--- config.mk ---
export PLATFORM = ihp-sg13g2
export DESIGN_NAME = id_ex_stage
export DESIGN_NICKNAME = d
export VERILOG_FILES = /design/src/rtl/id_ex_stage_pkg.sv /design/src/rtl/id_ex_stage_hazard_unit.sv /design/src/rtl/id_ex_stage.sv
export SDC_FILE = /design/constraint.sdc
export NUM_CORES = 1
export LEC_CHECK = 0
export ABC_AREA = 1
export BUFFER_PORTS_ARGS = -buffer_cell sg13g2_buf_4
export CAP_MARGIN = 20
export CORE_ASPECT_RATIO = 0.75
export CORE_MARGIN = 24
export CORE_UTILIZATION = 40
export CTS_BUF_LIST = sg13g2_buf_4 sg13g2_buf_8
export DETAILED_ROUTE_END_ITERATION = 10
export MAX_ROUTING_LAYER = Metal4
export PLACE_DENSITY = 0.81
export SLEW_MARGIN = 30
export SYNTH_ARGS = -nofsm -noshare
export SYNTH_HDL_FRONTEND = slang
export SYNTH_HIERARCHICAL = 1
export SYNTH_SLANG_ARGS = --single-unit
--- constraint.sdc ---
create_clock -name clk -period 1.7 [get_ports clk]
set_clock_uncertainty 0.15 [all_clocks]
set_input_delay 0.17 -clock clk [delete_from_list [all_inputs] [get_ports clk]]
set_output_delay 0.17 -clock clk [all_outputs]
set_load 0.005 [all_outputs]
--- src/rtl/id_ex_stage_pkg.sv ---
// Purpose : shared definitions for the ID/EX pipeline register and its hazard unit.
// Latency : n/a (types, constants and helpers only).
// Backpressure: n/a.
// Contents: decode-control bit positions and packed view, forwarding select codes,
//           bubble control word, destination-register helper.
package id_ex_stage_pkg;

    localparam int CTRL_W = 9;

    // Bit positions inside the 9-bit control word
    // {RegDst, ALUSrc, ALUOp[1:0], MemRead, MemWrite, Branch, MemtoReg, RegWrite}.
    localparam int CTRL_REGDST   = 8;
    localparam int CTRL_ALUSRC   = 7;
    localparam int CTRL_ALUOP_HI = 6;
    localparam int CTRL_ALUOP_LO = 5;
    localparam int CTRL_MEMREAD  = 4;
    localparam int CTRL_MEMWRITE = 3;
    localparam int CTRL_BRANCH   = 2;
    localparam int CTRL_MEMTOREG = 1;
    localparam int CTRL_REGWRITE = 0;

    typedef struct packed {
        logic       reg_dst;
        logic       alu_src;
        logic [1:0] alu_op;
        logic       mem_read;
        logic       mem_write;
        logic       branch;
        logic       mem_to_reg;
        logic       reg_write;
    } ctrl_t;

    // ALU operand source selects.
    localparam logic [1:0] FWD_REG = 2'b00;  // register-file read
    localparam logic [1:0] FWD_WB  = 2'b01;  // WB_WriteRegData
    localparam logic [1:0] FWD_MEM = 2'b10;  // MEM_ALUResult

    // A bubble carries no side effects: no register or memory write, no branch.
    localparam logic [CTRL_W-1:0] CTRL_BUBBLE = 9'h000;

    // Destination register of an instruction: rd for R-type, rt otherwise.
    function automatic logic [4:0] dest_reg(input logic reg_dst,
                                            input logic [4:0] rt,
                                            input logic [4:0] rd);
        return reg_dst ? rd : rt;
    endfunction

endpackage

--- src/rtl/id_ex_stage_hazard_unit.sv ---
// Purpose : load-use / data-hazard detection and next-cycle forwarding selects.
// Latency : purely combinational.
// Backpressure: stall=1 asks the caller to hold PC and IF/ID; a flush always wins (stall=0).
// Ports   : id_rs/id_rt decode sources; ex_* fields of the instruction now in EX;
//           mem_reg_write/mem_write_reg of the instruction in MEM; ex_flush squash;
//           stall, fwd1_d/fwd2_d next forwarding selects.
// Config  : ID_EX_FORWARD_EN defined -> forwarding + load-use stall only;
//           undefined -> no forwarding, stall on any EX/MEM producer match.
module hazard_unit
    import id_ex_stage_pkg::*;
(
    input  logic [4:0] id_rs,
    input  logic [4:0] id_rt,
    input  logic       ex_reg_dst,
    input  logic       ex_mem_read,
    input  logic       ex_reg_write,
    input  logic [4:0] ex_rt,
    input  logic [4:0] ex_rd,
    input  logic       mem_reg_write,
    input  logic [4:0] mem_write_reg,
    input  logic       ex_flush,
    output logic       stall,
    output logic [1:0] fwd1_d,
    output logic [1:0] fwd2_d
);

    logic [4:0] ex_dest;
    assign ex_dest = dest_reg(ex_reg_dst, ex_rt, ex_rd);

`ifdef ID_EX_FORWARD_EN

    // EX producer is nearer in program order, so it is checked first.
    function automatic logic [1:0] fwd_sel(input logic [4:0] src,
                                           input logic       ex_wr,
                                           input logic [4:0] ex_dst,
                                           input logic       mem_wr,
                                           input logic [4:0] mem_dst);
        logic [1:0] sel;
        sel = FWD_REG;
        if (src != 5'd0) begin
            if (ex_wr && (ex_dst == src)) begin
                sel = FWD_MEM;
            end else if (mem_wr && (mem_dst == src)) begin
                sel = FWD_WB;
            end
        end
        return sel;
    endfunction

    logic load_use;

    always_comb begin
        load_use = 1'b0;
        if (ex_mem_read && (ex_dest != 5'd0) &&
            ((ex_dest == id_rs) || (ex_dest == id_rt))) begin
            load_use = 1'b1;
        end
        stall  = load_use && !ex_flush;
        fwd1_d = fwd_sel(id_rs, ex_reg_write, ex_dest, mem_reg_write, mem_write_reg);
        fwd2_d = fwd_sel(id_rt, ex_reg_write, ex_dest, mem_reg_write, mem_write_reg);
    end

`else

    // Without forwarding, any in-flight producer of a source must drain to WB
    // (write-before-read register file) before the consumer may leave ID.
    function automatic logic src_hit(input logic [4:0] src,
                                     input logic       ex_wr,
                                     input logic [4:0] ex_dst,
                                     input logic       mem_wr,
                                     input logic [4:0] mem_dst);
        return (src != 5'd0) &&
               ((ex_wr && (ex_dst == src)) || (mem_wr && (mem_dst == src)));
    endfunction

    // A load also has RegWrite set, so it is covered by the generic match.
    logic unused_mem_read;
    assign unused_mem_read = ex_mem_read;

    always_comb begin
        stall  = (src_hit(id_rs, ex_reg_write, ex_dest, mem_reg_write, mem_write_reg) ||
                  src_hit(id_rt, ex_reg_write, ex_dest, mem_reg_write, mem_write_reg)) &&
                 !ex_flush;
        fwd1_d = FWD_REG;
        fwd2_d = FWD_REG;
    end

`endif

endmodule

--- src/rtl/id_ex_stage.sv ---
// Purpose : ID/EX pipeline register of a 5-stage MIPS core with hazard handling.
// Latency : one cycle ID_* -> EX_*; Stall is combinational from ID and EX state.
// Backpressure: Stall=1 holds PC and IF/ID upstream while a bubble enters EX; EX_Flush overrides.
// Ports   : clk, rst_n (async, active-low); ID_* decode-stage values and controls;
//           MEM_RegWrite/MEM_WriteReg of the MEM-stage instruction; EX_Flush squash;
//           EX_* registered copies, EX_Forwarding1/2 operand selects; Stall.
// Config  : ID_EX_FORWARD_EN enables operand forwarding (see hazard_unit).
module id_ex_stage
    import id_ex_stage_pkg::*;
(
    input  logic        clk,
    input  logic        rst_n,
    input  logic [31:0] ID_PC4,
    input  logic [31:0] ID_Order,
    input  logic [31:0] ID_ExtendOrder,
    input  logic [31:0] ID_ReadData1,
    input  logic [31:0] ID_ReadData2,
    input  logic [8:0]  ID_Ctrl,
    input  logic        MEM_RegWrite,
    input  logic [4:0]  MEM_WriteReg,
    input  logic        EX_Flush,
    output logic [31:0] EX_PC4,
    output logic [31:0] EX_Order,
    output logic [31:0] EX_ExtendOrder,
    output logic [31:0] EX_ReadData1,
    output logic [31:0] EX_ReadData2,
    output logic [8:0]  EX_Ctrl,
    output logic [1:0]  EX_Forwarding1,
    output logic [1:0]  EX_Forwarding2,
    output logic        Stall
);

    logic [31:0] pc4_q, pc4_d;
    logic [31:0] order_q, order_d;
    logic [31:0] ext_q, ext_d;
    logic [31:0] rd1_q, rd1_d;
    logic [31:0] rd2_q, rd2_d;
    logic [8:0]  ctrl_q, ctrl_d;
    logic [1:0]  fwd1_q, fwd1_d;
    logic [1:0]  fwd2_q, fwd2_d;

    logic [1:0]  fwd1_next;
    logic [1:0]  fwd2_next;
    logic        stall;

    hazard_unit u_hazard (
        .id_rs         (ID_Order[25:21]),
        .id_rt         (ID_Order[20:16]),
        .ex_reg_dst    (ctrl_q[CTRL_REGDST]),
        .ex_mem_read   (ctrl_q[CTRL_MEMREAD]),
        .ex_reg_write  (ctrl_q[CTRL_REGWRITE]),
        .ex_rt         (order_q[20:16]),
        .ex_rd         (order_q[15:11]),
        .mem_reg_write (MEM_RegWrite),
        .mem_write_reg (MEM_WriteReg),
        .ex_flush      (EX_Flush),
        .stall         (stall),
        .fwd1_d        (fwd1_next),
        .fwd2_d        (fwd2_next)
    );

    // Data fields are captured unconditionally: in a bubble they are
    // don't-care because the zeroed controls suppress every side effect.
    always_comb begin
        pc4_d   = ID_PC4;
        order_d = ID_Order;
        ext_d   = ID_ExtendOrder;
        rd1_d   = ID_ReadData1;
        rd2_d   = ID_ReadData2;
        ctrl_d  = ID_Ctrl;
        fwd1_d  = fwd1_next;
        fwd2_d  = fwd2_next;
        // stall is already forced low by a flush, so both cases reduce to a bubble.
        if (EX_Flush || stall) begin
            ctrl_d = CTRL_BUBBLE;
            fwd1_d = FWD_REG;
            fwd2_d = FWD_REG;
        end
    end

    always_ff @(posedge clk or negedge rst_n) begin
        if (!rst_n) begin
            pc4_q   <= '0;
            order_q <= '0;
            ext_q   <= '0;
            rd1_q   <= '0;
            rd2_q   <= '0;
            ctrl_q  <= CTRL_BUBBLE;
            fwd1_q  <= FWD_REG;
            fwd2_q  <= FWD_REG;
        end else begin
            pc4_q   <= pc4_d;
            order_q <= order_d;
            ext_q   <= ext_d;
            rd1_q   <= rd1_d;
            rd2_q   <= rd2_d;
            ctrl_q  <= ctrl_d;
            fwd1_q  <= fwd1_d;
            fwd2_q  <= fwd2_d;
        end
    end

    assign EX_PC4         = pc4_q;
    assign EX_Order       = order_q;
    assign EX_ExtendOrder = ext_q;
    assign EX_ReadData1   = rd1_q;
    assign EX_ReadData2   = rd2_q;
    assign EX_Ctrl        = ctrl_q;
    assign EX_Forwarding1 = fwd1_q;
    assign EX_Forwarding2 = fwd2_q;
    assign Stall          = stall;

endmodule

==> results of run 1 <==
-- registers in the layout (all words and copies together) (netlist names) --
| signal | cells |
|---|---|
| EX_Ctrl | 9 |
| EX_ExtendOrder | 32 |
| EX_Forwarding1 | 2 |
| EX_Forwarding2 | 2 |
| EX_Order | 32 |
| EX_PC4 | 32 |
| EX_ReadData1 | 32 |
| EX_ReadData2 | 32 |
-- metrics by stage --
| step | setup TNS, ps | worst slack (ps) | std cells | power, mW |
|---|---|---|---|---|
| 3_5_place_dp | 0 | 90.7 | 669 | 6.33 |
| 4_1_cts | 0 | 11.6 | 880 | 9.94 |
| 2_1_floorplan | 0 | 358 | 287 | 5.74 |
| 5_1_grt | -63.4 | -63.4 | 904 | 10.4 |
| 6_report | 0 | 33.0 | 904 | 10.1 |
| 3_3_place_gp | 0 | 218 | 669 | 6.31 |
-- area by class of cell --
type	count	area share (%)
Sequential cell	173	44.7
Timing Repair Buffer	561	43.2
Clock buffer	49	6.10
Multi-Input combinational cell	81	4.75
Inverter	23	0.727
Clock inverter	13	0.373
Tie cell	4	0.153
-- layout by cell type (no fill, tap or decap), types with 4 or more instances in the layout --
cell type / n
buf_4: 352
dfrbpq_1: 172
dlygate4sd3_1: 170
buf_8: 50
buf_1: 37
inv_1: 35
nand2_2: 19
nor3_2: 10
nand3_1: 9
nor3_1: 8
nand2_1: 8
xnor2_1: 6
xor2_1: 6
nor2_1: 4
tielo: 4
-- logic make-up (layout without fill, tap and decap cells) --
logic type             Yosys count  after routing
flip-flops                     173            173
AND/OR/NAND/NOR                 65             65
buffers and inverters           29            646
XOR/XNOR                        12             12
AO/OA/AOI/OAI                    4              4
other                            1              4
-- per-layer routing --
metal   GRT usage (%)  routed length [um]  vias to the layer above  part of all wire [%]
Metal5              -                   0                        -                     0
Metal4          0.327                 855                        0                   2.1
Metal3           17.6               16100                      109                    40
Metal2           32.7               23300                     2490                    58
Metal1              -                   -                     2281                     -
-- where the power goes --
| group | internal (mW) | switching, mW |
|---|---|---|
| sequential | 5.58 | 0.0674 |
| clock | 2.14 | 1.36 |
| combinational | 0.633 | 0.332 |
| total | 8.35 | 1.76 |
-- worst max-delay path: stages, from the launching register on --
cell and delay, ps:
dfrbpq_2 260, inv_8 50, nand2_2 70, buf_1 80, nand3_1 40, nand3_1 110
nor2_2 80, nand2_2 60, nand2_2 40, nand2_2 50, a21oi_2 110, buf_8 100
-- Yosys cell counts --
master    instances  share of area (%)
nor2b_1           2               0.19
nand4_1           2               0.23
nor3_1            8               0.75
xor2_1            6               0.91
tielo             1              0.075
a21oi_1           2               0.19
dfrbpq_1        173                 88
inv_1            22                1.2
inv_8             1               0.19
nor3_2           10                1.7
buf_16            2               0.94
xnor2_1           6               0.91
nor2_2            2               0.23
nor2_1            5               0.38
nand3_1           9               0.85
nand2_1          13               0.98
o21ai_1           1              0.094
buf_1             4               0.30
a21oi_2           1               0.15
nand2_2          14                1.6
-- what timing repair did --
action                                  in CTS  in global routing
endpoints found under the setup margin       1                  1
pin swaps                                    2                  8
hold buffers                               147                 23
setup buffers                                2                  1
hold endpoints to repair                   169                 22
gates resized for setup                      1                  8
-- worst max-delay path by stage --
| stage | from | end | slack (ps) | cells after the start |
|---|---|---|---|---|
| 2_1_floorplan | EX_Ctrl[8] | EX_Ctrl[0] | 360 | 10 |
| 3_3_place_gp | EX_Ctrl[8] | EX_Ctrl[3] | 220 | 10 |
| 3_5_place_dp | EX_Ctrl[8] | EX_Ctrl[6] | 90 | 10 |
| 4_1_cts | EX_Ctrl[8] | Stall | 10 | 9 |
| 5_1_grt | EX_Ctrl[8] | Stall | -60 | 8 |
| 6_report | EX_Ctrl[8] | Stall | 30 | 11 |
==> results.json, run 1 <==
{
  "utilization_pct": 82.4,
  "drive_gt1_share_pct": 48.5,
  "seq_area_um2": 8480,
  "clk_path_buf_depth": 3,
  "vias_per_cell": 5.40,
  "cp_max_fo": 8,
  "die_height_um": 182,
  "synth-xor-area-share_pct": 1.81,
  "synthMuxAreaShare_pct": 0,
  "nWellTaps": 0,
  "io_buffers": 351,
  "gp_congestion": 0.810,
  "root_buffer": "buf_8",
  "fp.dieW_um": 227,
  "multiInputGateArea_um2": 900,
  "synthesis.area_um2": 9620,
  "reg2reg_slack_ps": 110,
  "wl_per_cell_um": 44.5,
  "fin_crit_sh_pct": 98.1,
  "die_area_um2": 41400,
  "dp_hpwl_mm": 25.4,
  "n_fill_cell": 639,
  "cts_buffers": 49,
  "drtIter0Drc": 359,
  "ios": 352,
  "synth_simple_gate_area_share_pct": 6.89,
  "rsz0062_at_grt": "yes",
  "grt_use_total_pct": 16.9,
  "cts_tree": "done",
  "num_antenna_cells": 0,
  "stdcell_area_um2": 19000,
  "area_growth_pct": 97.1,
  "finalCriticalPeriod_ps": 1670,
  "start_kind": "register",
  "worst_ep_arrival_time_ps": 1350,
  "achievable-frequency_mhz": 600,
  "cp-end-kind": "primary output",
  "synth_compound_area_share_pct": 0.434,
  "htree_num_levels": 5,
  "drv_fanout": 1,
  "clkTransAtPathRegs_ps": 30,
  "hold_class": "in2async",
  "slew_violations": 0,
  "placed_area_um2": 14900,
  "drt-total-wl_mm": 40.2,
  "path_class": "reg2out",
  "cts_sinks": 173,
  "grt_overflow_total": 0,
  "powerDensity_nw_per_um2": 533,
  "status": "finished, violations left",
  "core_um2": 23000,
  "start_util_pct": 41.8,
  "nNetsFinal": 1071,
  "drt-pass1-iter-count": 5,
  "postRouteAntennaNets": 0,
  "r2r_start": "EX_Ctrl[8]",
  "finalSetupViolCount": 0,
  "synth-seq-area-share_pct": 88.1,
  "vias": 4880,
  "drc_errors": 0,
  "slew_headroom_pct": 89.2,
  "power.leakage_nw": 519,
  "hold_viol": 0,
  "ir_worst_vdd_mv": 9.85,
  "ys_seq_elements": 173,
  "yosys.cell_types.count": 20,
  "antenna_found_initial": 0,
  "failed_checks": "max-fanout violations",
  "grt_max_degree": 17,
  "r2r_cells": 13,
  "synth_cells": 284,
  "worst_hold_slack_ps": 40.3,
  "syn_area_per_cell_um2": 33.9,
  "grt_pass1_vias": 5179,
  "cp.required_ps": 1380,
  "num_rows": 34,
  "worstMarginPinSlew_ps": 270,
  "grt_pass1_wl_mm": 53.2,
  "clock_latency_ps": 300,
  "synth_comb_area_leader": "simple AND/OR/NAND/NOR gates",
  "r2r-end": "EX_Ctrl[3]",
  "yosysWarnings": 4,
  "cap_violations": 0
}
(Power assumes the default switching activity.)
==> run 2: changes to the inputs <==
--- a/config.mk
+++ b/config.mk
@@ -5,16 +5,15 @@
 export SDC_FILE = /design/constraint.sdc
 export NUM_CORES = 1
 export LEC_CHECK = 0
-export ABC_AREA = 1
 export BUFFER_PORTS_ARGS = -buffer_cell sg13g2_buf_4
 export CAP_MARGIN = 20
 export CORE_ASPECT_RATIO = 0.75
-export CORE_MARGIN = 24
+export CORE_MARGIN = 17
 export CORE_UTILIZATION = 40
 export CTS_BUF_LIST = sg13g2_buf_4 sg13g2_buf_8
 export DETAILED_ROUTE_END_ITERATION = 10
 export MAX_ROUTING_LAYER = Metal4
-export PLACE_DENSITY = 0.81
+export PLACE_DENSITY = 0.82
 export SLEW_MARGIN = 30
 export SYNTH_ARGS = -nofsm -noshare
 export SYNTH_HDL_FRONTEND = slang
==> run 2 against run 1 <==
  * The flow finishes with violations (max-fanout violations, negative setup slack)
  * Die area down 16%
  * Global-route usage is 1.1 points higher
  * Total power decreased by 0.14%
  * Utilization increased by 0.24 points
  * Worst hold slack improved by 45 ps
  * Largest power group unchanged
  * Highest routed layer unchanged
==> results.json, run 2 <==
{
  "slew_violations": 0,
  "fin_crit_sh_pct": 100,
  "synth_cells": 233,
  "rsz0062_at_grt": "yes",
  "pwr-share-comb_pct": 9.3,
  "r2r_cells": 10,
  "grt_pass1_vias": 4718,
  "cpPeakStageDelay_ps": 230,
  "clock_latency_ps": 300,
  "power.leakage_nw": 502,
  "grt_overflow_total": 0,
  "die_area_um2": 34600,
  "dp_hpwl_mm": 21.7,
  "p_seq_share_pct": 55.9,
  "cp-end-kind": "register",
  "setup_slack_ps": -5.80,
  "drive_gt1_share_pct": 48.5,
  "n_fill_cell": 631,
  "area_growth_pct": 101,
  "htree_num_levels": 5,
  "yosysMostFrequentCell": "dfrbpq_1",
  "hold_viol": 0,
  "num_rows": 34,
  "routed-wl-metal3_mm": 15.3,
  "r2r-end": "EX_Ctrl[1]",
  "ys_seq_elements": 173,
  "drt-pass1-iter-count": 5,
  "finalSetupViolCount": 3,
  "placed_area_um2": 14500,
  "gp_congestion": 0.813,
  "drv_fanout": 1,
  "layout_common_cells": "352 x buf_4, 172 x dfrbpq_1, 170 x dlygate4sd3_1",
  "yosysTopAreaCell": "dfrbpq_1",
  "io_buffers": 351,
  "clockPowerShare_pct": 34.8,
  "wl_metal4_mm": 1.11,
  "postRouteAntennaNets": 0,
  "ios": 352,
  "ir_worst_vdd_mv": 12.1,
  "grt_pass1_wl_mm": 46.8,
  "r2r_start": "EX_Ctrl[8]",
  "path_cells": "mux2_2 -> xnor2_1 -> and4_1 -> nand4_1 -> nand4_1 -> buf_1 -> buf_1 -> nor2_2 -> buf_2 -> and2_1",
  "status": "finished, violations left",
  "num_antenna_cells": 0,
  "syn_area_per_cell_um2": 39.5,
  "start_util_pct": 41.0,
  "cp.buffers_inverters": 3,
  "core_um2": 22500,
  "drc_errors": 0,
  "yosys.cell_types.count": 14,
  "drt-total-wl_mm": 37.3,
  "cts_tree": "done",
  "yosysWarnings": 4,
  "switching_power_mw": 1.75,
  "clk_path_buf_depth": 3,
  "final_cells": 850,
  "cap_violations": 0,
  "worstMarginPinSlew_ps": 306,
  "slew_headroom_pct": 87.8,
  "powerDensity_nw_per_um2": 544,
  "cts_buffers": 49,
  "synth-seq-area-share_pct": 92.0,
  "hold_class": "in2async",
  "drt-metal2-wl_mm": 21.0,
  "synth.area.top_cells": "dfrbpq_1 92%, xnor2_1 1.9%, and2_1 1.3%",
  "cp.depth": 10,
  "cp_max_fo": 8,
  "drtIter0Drc": 385,
  "grt_use_total_pct": 18.0,
  "synth.top_cell.area_share_pct": 92.0,
  "wl_per_cell_um": 43.9,
  "placed_cells": 615,
  "stdcell_area_um2": 18600,
  "reg2reg_slack_ps": -6,
  "cts_sinks": 173,
  "vias_per_cell": 5.44,
  "critical_path.top_delay_family": "simple AND/OR/NAND/NOR gates",
  "nWellTaps": 0,
  "final_common_cell": "buf_4",
  "synthesis.area_um2": 9210,
  "die_height_um": 165,
  "clkTransAtPathRegs_ps": 30,
  "ys.flop_type": "dfrbpq_1",
  "swShare_pct": 17.3,
  "synth_commonest_cells": "173 x dfrbpq_1, 13 x and2_1, 12 x xnor2_1",
  "slowest_stage": "dfrbpq_2",
  "achievable-frequency_mhz": 586,
  "cp.required_ps": 1730,
  "worst_ep_arrival_time_ps": 1730,
  "power.internal_mw": 8.35,
  "antenna_found_initial": 0,
  "start_kind": "register",
  "root_buffer": "buf_8",
  "failed_checks": "max-fanout violations, negative setup slack",
  "fp.dieW_um": 209,
  "path_class": "reg2reg",
  "nNetsFinal": 1017,
  "vias": 4624,
  "grt_max_degree": 17,
  "finalCriticalPeriod_ps": 1710
}
[run 2: changes by cell type in the layout (fill, tap and decap cells not counted), moves of 9 or more]
cell and delta:
and2_1 +13, nand2_2 -19, inv_1 -20, nand3_1 -9, nor3_2 -10
[run 2: how the worst max path moves through the flow]
| stage | from | end | slack (ps) |
|---|---|---|---|
| finish | EX_Ctrl[8] | EX_Ctrl[1] | -6 |
| global route | EX_Ctrl[8] | EX_Ctrl[1] | -100 |
| CTS | EX_Ctrl[8] | Stall | 20 |
| detailed placement | EX_Ctrl[8] | EX_Ctrl[1] | 100 |
| global placement | EX_Ctrl[8] | EX_Ctrl[1] | 170 |
| floorplan | EX_Ctrl[8] | EX_Ctrl[0] | 290 |
[run 2: cells by family after synthesis]
logic type | Yosys count | synth area share [%]
multiplexers | 5 | 1.08
AO/OA/AOI/OAI | 2 | 0.197
AND/OR/NAND/NOR | 25 | 2.78
XOR/XNOR | 20 | 3.15
other | 1 | 0.0788
flip-flops | 173 | 92.0
buffers and inverters | 7 | 0.690
[run 2: area by class of cell]
| class | count | area [um2] | share of cell area (%) |
|---|---|---|---|
| clock buffer | 49 | 1160 | 6.23 |
| multi-input combinational | 52 | 664 | 3.58 |
| clock inverter | 13 | 70.8 | 0.381 |
| sequential | 173 | 8480 | 45.7 |
| timing repair buffer | 557 | 8150 | 43.9 |
| tie | 4 | 29.0 | 0.156 |
| inverter | 2 | 10.9 | 0.0587 |
[run 2: power by group through the flow]
stage	Clock (mW)	Combinational, mW	Sequential (mW)
finish	3.52	0.935	5.65
global route	3.69	0.980	5.65
CTS	3.38	0.842	5.63
detailed placement	0	0.627	5.67
global placement	0	0.615	5.66
floorplan	0	0.0527	5.66
[run 2: worst register-to-register path, stage delays in order, from the launching register on]
cell and delay, ps:
dfrbpq_2 230, mux2_2 220, xnor2_1 110, and4_1 110
nand4_1 50, nand4_1 170, buf_1 110, buf_1 80
nor2_2 90, buf_2 150, and2_1 120
[run 2: repair_timing]
action	CTS	global route
setup buffers	1	2
hold buffers	136	34
hold endpoints to repair	169	33
setup endpoints to repair	1	1
pin swaps	1	3
resized for setup	1	1
[run 2: per-layer routing]
metal   track usage (%)  vias to the layer above  part of all wire [%]
Metal3             19.2                      113                    41
Metal1                -                     2125                     -
Metal5                -                        -                     0
Metal2             34.3                     2386                    56
Metal4            0.174                        0                   3.0
[run 2: metrics by stage]
stage,worst slack [ps],setup TNS [ps],power [mW],hold slack [ps],util [%]
2_1_floorplan,289,0,5.72,52.2,-
3_3_place_gp,171,0,6.28,112,64.7
3_5_place_dp,100,0,6.30,112,64.7
4_1_cts,18.4,0,9.85,-198,80.1
5_1_grt,-98.8,-721,10.3,80.7,82.6
6_report,-5.80,-12.7,10.1,85.6,82.6
